$ cat config.mk
export PLATFORM = asap7
export DESIGN_NAME = attn_input_loader
export DESIGN_NICKNAME = d
export VERILOG_FILES = /design/src/rtl/attn_input_loader.sv
export SDC_FILE = /design/constraint.sdc
export NUM_CORES = 2
export LEC_CHECK = 0
export ABC_AREA = 1
export BUFFER_PORTS_ARGS = -buffer_cell BUFx2_ASAP7_75t_R
export CAP_MARGIN = 20
export CORE_MARGIN = 1.5
export CORE_UTILIZATION = 30
export CORNER = BC
export DETAILED_ROUTE_END_ITERATION = 16
export PLACE_DENSITY = 0.54
export SYNTH_ARGS = -nofsm -noshare
export SYNTH_HDL_FRONTEND = slang
export SYNTH_SLANG_ARGS = --single-unit
$ cat constraint.sdc
# times in ps, capacitances in fF
create_clock -name clk -period 400 [get_ports clk]
set_input_delay 20 -clock clk [delete_from_list [all_inputs] [get_ports clk]]
set_output_delay 20 -clock clk [all_outputs]
set_load 2 [all_outputs]
$ cat src/rtl/attn_input_loader.sv
// Front end of the 8x8 attention engine: packs a 96-word key/query/value frame into
// flat buses, then enables the engine until it reports done or the watchdog expires.
module attn_input_loader #(
    parameter int DATA_W        = 16,
    parameter int WORDS_PER_MAT = 32,
    parameter int TIMEOUT       = 4096
) (
    input  logic                            clk,
    input  logic                            rst_n,
    input  logic                            s_valid,
    output logic                            s_ready,
    input  logic [DATA_W-1:0]               s_data,
    input  logic                            s_last,
    output logic [DATA_W*WORDS_PER_MAT-1:0] key,
    output logic [DATA_W*WORDS_PER_MAT-1:0] query,
    output logic [DATA_W*WORDS_PER_MAT-1:0] value,
    output logic                            attn_en,
    input  logic                            attn_all_done,
    output logic                            frame_done,
    output logic                            timeout,
    output logic                            err_len,
    output logic                            busy
);

    localparam int BUS_W = DATA_W * WORDS_PER_MAT;
    localparam int IDX_W = $clog2(WORDS_PER_MAT);
    localparam int CNT_W = (TIMEOUT > 1) ? $clog2(TIMEOUT) : 1;
    localparam logic [IDX_W-1:0] IDX_LAST  = IDX_W'(WORDS_PER_MAT - 1);
    localparam logic [CNT_W-1:0] CNT_LIMIT = CNT_W'(TIMEOUT - 1);
    localparam bit WDOG_EN = (TIMEOUT != 0);

    typedef enum logic [2:0] {
        LOAD_K = 3'd0,
        LOAD_Q = 3'd1,
        LOAD_V = 3'd2,
        RUN    = 3'd3,
        DRAIN  = 3'd4
    } state_t;

    state_t            state_r, state_s;
    logic [IDX_W-1:0]  idx_r, idx_s;
    logic [CNT_W-1:0]  cnt_r, cnt_s;
    logic              accept_s;
    logic              wr_k_s, wr_q_s, wr_v_s;
    logic              err_s, done_s, to_s;

    logic              s_ready_r, attn_en_r, frame_done_r, timeout_r, err_len_r, busy_r;
    logic [BUS_W-1:0]  key_r, query_r, value_r;

    // Next-state, word-index and run-counter logic plus event strobes
    always_comb begin
        state_s  = state_r;
        idx_s    = idx_r;
        cnt_s    = cnt_r;
        wr_k_s   = 1'b0;
        wr_q_s   = 1'b0;
        wr_v_s   = 1'b0;
        err_s    = 1'b0;
        done_s   = 1'b0;
        to_s     = 1'b0;
        accept_s = s_valid && s_ready_r;
        case (state_r)
            LOAD_K, LOAD_Q, LOAD_V: begin
                if (accept_s) begin
                    wr_k_s = (state_r == LOAD_K);
                    wr_q_s = (state_r == LOAD_Q);
                    wr_v_s = (state_r == LOAD_V);
                    if (s_last && !((state_r == LOAD_V) && (idx_r == IDX_LAST))) begin
                        // Early end of frame: drop the partial frame and resynchronise
                        err_s   = 1'b1;
                        idx_s   = '0;
                        state_s = LOAD_K;
                    end else if (idx_r == IDX_LAST) begin
                        idx_s = '0;
                        if (state_r == LOAD_K) begin
                            state_s = LOAD_Q;
                        end else if (state_r == LOAD_Q) begin
                            state_s = LOAD_V;
                        end else begin
                            // Missing s_last is flagged but the full frame is still run
                            err_s   = !s_last;
                            state_s = RUN;
                        end
                    end else begin
                        idx_s = idx_r + IDX_W'(1);
                    end
                end else begin
                    state_s = state_r;
                end
            end
            RUN: begin
                cnt_s = cnt_r + CNT_W'(1);
                if (attn_all_done) begin
                    done_s  = 1'b1;
                    state_s = DRAIN;
                end else if (WDOG_EN && (cnt_r == CNT_LIMIT)) begin
                    to_s    = 1'b1;
                    state_s = DRAIN;
                end else begin
                    state_s = RUN;
                end
            end
            DRAIN: begin
                cnt_s   = '0;
                state_s = LOAD_K;
            end
            default: begin
                state_s = LOAD_K;
                idx_s   = '0;
                cnt_s   = '0;
            end
        endcase
    end

    // Control state and registered status outputs, derived from the next state
    always_ff @(posedge clk or negedge rst_n) begin
        if (!rst_n) begin
            state_r      <= LOAD_K;
            idx_r        <= '0;
            cnt_r        <= '0;
            s_ready_r    <= 1'b0;
            attn_en_r    <= 1'b0;
            frame_done_r <= 1'b0;
            timeout_r    <= 1'b0;
            err_len_r    <= 1'b0;
            busy_r       <= 1'b0;
        end else begin
            state_r      <= state_s;
            idx_r        <= idx_s;
            cnt_r        <= cnt_s;
            s_ready_r    <= (state_s == LOAD_K) || (state_s == LOAD_Q) || (state_s == LOAD_V);
            attn_en_r    <= (state_s == RUN);
            frame_done_r <= done_s;
            timeout_r    <= to_s;
            err_len_r    <= err_s;
            busy_r       <= !((state_s == LOAD_K) && (idx_s == '0));
        end
    end

    // Matrix buses: only the addressed word is written, so values hold through RUN
    always_ff @(posedge clk or negedge rst_n) begin
        if (!rst_n) begin
            key_r   <= '0;
            query_r <= '0;
            value_r <= '0;
        end else begin
            if (wr_k_s) begin
                key_r[DATA_W*idx_r +: DATA_W] <= s_data;
            end
            if (wr_q_s) begin
                query_r[DATA_W*idx_r +: DATA_W] <= s_data;
            end
            if (wr_v_s) begin
                value_r[DATA_W*idx_r +: DATA_W] <= s_data;
            end
        end
    end

    assign s_ready    = s_ready_r;
    assign attn_en    = attn_en_r;
    assign frame_done = frame_done_r;
    assign timeout    = timeout_r;
    assign err_len    = err_len_r;
    assign busy       = busy_r;
    assign key        = key_r;
    assign query      = query_r;
    assign value      = value_r;

endmodule
==> metrics.md <==
| Metric | Value |
|---|---|
| Fmax | `2.64 GHz` |
| Synth Register Bits | `1562` |
| Cell Rows | `214` |
| Starting density of the core | `0.302` |
| Final Util | `0.375` |
| Most frequent cell after synthesis | `INVx1` |
| Period utilization | `0.946` |
| Total CTS buffers | `91` |
| DRC violations left | `0` |
| DPL Wire Length | `31000 um` |
| Via count | `80900` |
| Multi-input gate area | `312 um2` |
| CP Class | `reg2reg` |
| Largest net degree at the start of global routing | `102` |
| Clk Latency, worst-skew pair | `96 ps` |
| CTS Buffer Depth | `4` |
| RSZ-0062 raised after global routing | `no` |
| Clk root buf | `BUFx16f` |
| Post-layout instance area | `1260 um2` |
| Synth Flop Type | `DFFASRHQNx1` |
| Placed Area | `1200 um2` |
| CP cell instances | `AND3x2 > NAND2x1 > NAND2x2 > BUFx3 > NOR2x2 > NAND2x2 > INVx4 > NAND2x1 > OAI21x1` |
| FFs w/ async S/R, synth | `1.00` |
| WL per Instance | `3.84 um` |
| Pwr dens | `9910 nW/um2` |
| DR iter-0 viols | `2110` |
| Worst Path Arrival | `461 ps` |
| Post-synth top area cell | `DFFASRHQNx1` |
| Leakage | `709 nW` |
| Fin. max-slew vios | `0` |
| Final net count | `10200` |
| Antenna Nets Post-Route | `0` |
| CTS tree | `done` |
| # H-tree levels | `3` |
| Syn Inst Count | `7160` |
| Worst R2R Path Depth | `9` |
| TNS Setup | `0 ps` |
| Die Width | `61.1 um` |
| DR pass1 iterations | `6` |
| Via/cell ratio | `7.40` |
| Worst slew pin tran | `306 ps` |
| Max rail drop VDD | `5560 uV` |
| Total wire length | `42000 um` |
| Hold WC Path Type | `in2async` |
| Seq/Total Area, Yosys | `0.585` |
| CP Max Fanout | `46` |
| Port bufs | `1562` |
| Max Cap Violations | `0` |
| First-pass GRT wire length | `55200 um` |
| Clk sink count | `1562` |
| Critical path startpoint category | `flip-flop` |
| CP max stage delay | `74 ps` |
| Ports | `1563` |
| Setup Skew | `8.40 ps` |
| Synth warn | `1` |
| Min Clock Period, post-route | `378 ps` |
| Die area | `3730 um2` |
| Top cells by count, synth | `INVx1, DFFASRHQNx1, AO21x1` |
| Setup violators final | `0` |
| Slew margin rel. | `0.0434` |
| Global route overflow | `0` |
| Share of the synthesized area in the top cell type | `0.585` |
| GR Util All Layers | `0.129` |
| Crit path buf inv count | `2` |
| Netlist Area Pre-Place | `1010 um2` |
| Worst path slowest cell | `DFFASRHQNx1` |
| Critical path's top delay family | `simple AND/OR/NAND/NOR gates` |
| Sequential Area | `592 um2` |
| Core Box Area | `3350 um2` |
| Die H | `61.1 um` |
| Gpl congestion | `0.594` |
| Crit path depth | `9` |
| Avg Cell Area, Syn | `0.141 um2` |
| Clock slew at reported path FFs | `14 ps` |
| Final number of hold-violating endpoints | `0` |
| Result of the run | `completed` |
| Layout area overhead | `24.2%` |
| CP required | `483 ps` |
| Critical Path End Type | `flip-flop` |
| Vias in the first global route | `66600` |
| Ranking of synthesized cells by area | `DFFASRHQNx1, AO21x1, NOR2x1, INVx1, AND3x1` |
| Diodes inserted | `0` |
| Setup bufs post-CTS | `0` |
| Fraction of layout cells with a size suffix above 1 | `0.212` |
| FILL cells | `16700` |
| Synth unique cells | `32` |
## layout by cell type, fill, tap and decap left out, types with 4 or more instances in the layout
cell         count
AND3x1         436
BUFx12          15
NAND2x2         11
AND5x1           4
NOR2x1        1110
NAND3x1          5
BUFx16f         11
INVx3           15
AND2x2          68
INVx4            5
BUFx8           10
INVx1         1665
INVx2            4
BUFx2         1674
OAI21x1        127
BUFx6f          46
NAND2x1        144
AO32x1           8
INVx5            4
AO21x1        1392
BUFx3          163
OR5x1           23
BUFx24          82
DFFASRHQNx1   1562
TIEHIx1       1562
NOR2x2           4
AOI21x1         60
OA21x2          53
## through the flow
| step | setup WS, ps | std cells | hold WS (ps) | total power [mW] |
|---|---|---|---|---|
| final | 21.7 | 10900 | 6.93 | 12.4 |
| after global routing | 14.1 | 10900 | 5.32 | 12.7 |
| after CTS | 14.2 | 10900 | 0.252 | 12.5 |
| after detailed placement | 14.9 | 10700 | 26.4 | 6.87 |
| after global placement | 17.8 | 10700 | 26.2 | 6.86 |
| after floorplan | 132 | 8721 | 3.10 | 6.06 |
## layer usage
metal	track usage	up-vias	wire length, um
M5	0.0220	10	1260
M3	0.259	6929	19900
M7	0	-	0
M2	0.292	46700	14900
M1	-	26200	-
M6	0	0	16
M4	0.0576	1121	5820
## registers in the layout (all words and copies together) (netlist names)
| name | flops |
|---|---|
| idx_r | 5 |
| busy | 1 |
| err_len | 1 |
| frame_done | 1 |
| s_ready | 1 |
| timeout | 1 |
| cnt_r | 12 |
| attn_en | 1 |
| query | 512 |
| value | 512 |
| key | 512 |
| state_r | 3 |
## power breakdown
group	switching, mW	internal, mW
registers	0.153	4.73
clock network	2.28	3.39
logic	1.28	0.612
total	3.71	8.74
## layout make-up
cell class              instances  share of cell area
clock buffers                 125              0.0355
clock inverters                31             0.00385
inverters                    1671              0.0583
multi-input cells            3458               0.248
flip-flops and latches       1562               0.471
well taps                     644              0.0149
tie cells                    1562              0.0544
repair buffers               1876               0.114
## path summary, 6_finish.rpt
kind | endpoint | from | slack (ps)
hold / removal | query[236]$_DFFE_PN0P_ | rst_n | 7
setup reg to reg | key[214]$_DFFE_PN0P_ | idx_r[1]$_DFF_PN0_ | 22
hold reg to reg | key[379]$_DFFE_PN0P_ | key[379]$_DFFE_PN0P_ | 39
max in group asynchronous | value[20]$_DFFE_PN0P_ | rst_n | 170
setup / recovery | key[214]$_DFFE_PN0P_ | idx_r[1]$_DFF_PN0_ | 22
min in group clk | query[15]$_DFFE_PN0P_ | s_data[15] | 10
## kinds of logic after synthesis
kind of cell           count (synthesis)  synth area share
AOI/OAI and AO/OA                   1643             0.149
buffers and inverters               2139             0.107
DFF                                 1562             0.585
other                                  1         0.0000432
and+or+nand+nor                     1815             0.159
## worst reg2reg max path, delay by kind of cell, from the launching register on
family / cells / stage delay, ps
AOI/OAI and AO/OA: 1 / 18
buffers and inverters: 2 / 59
DFF: 1 / 74
and+or+nand+nor: 6 / 216
## what timing repair did
action,in CTS,in global routing
hold buffers,100,3
hold endpoints to repair,1415,17
endpoints found under the setup margin,0,17
resized for setup,0,1
(Power assumes the default switching activity.)
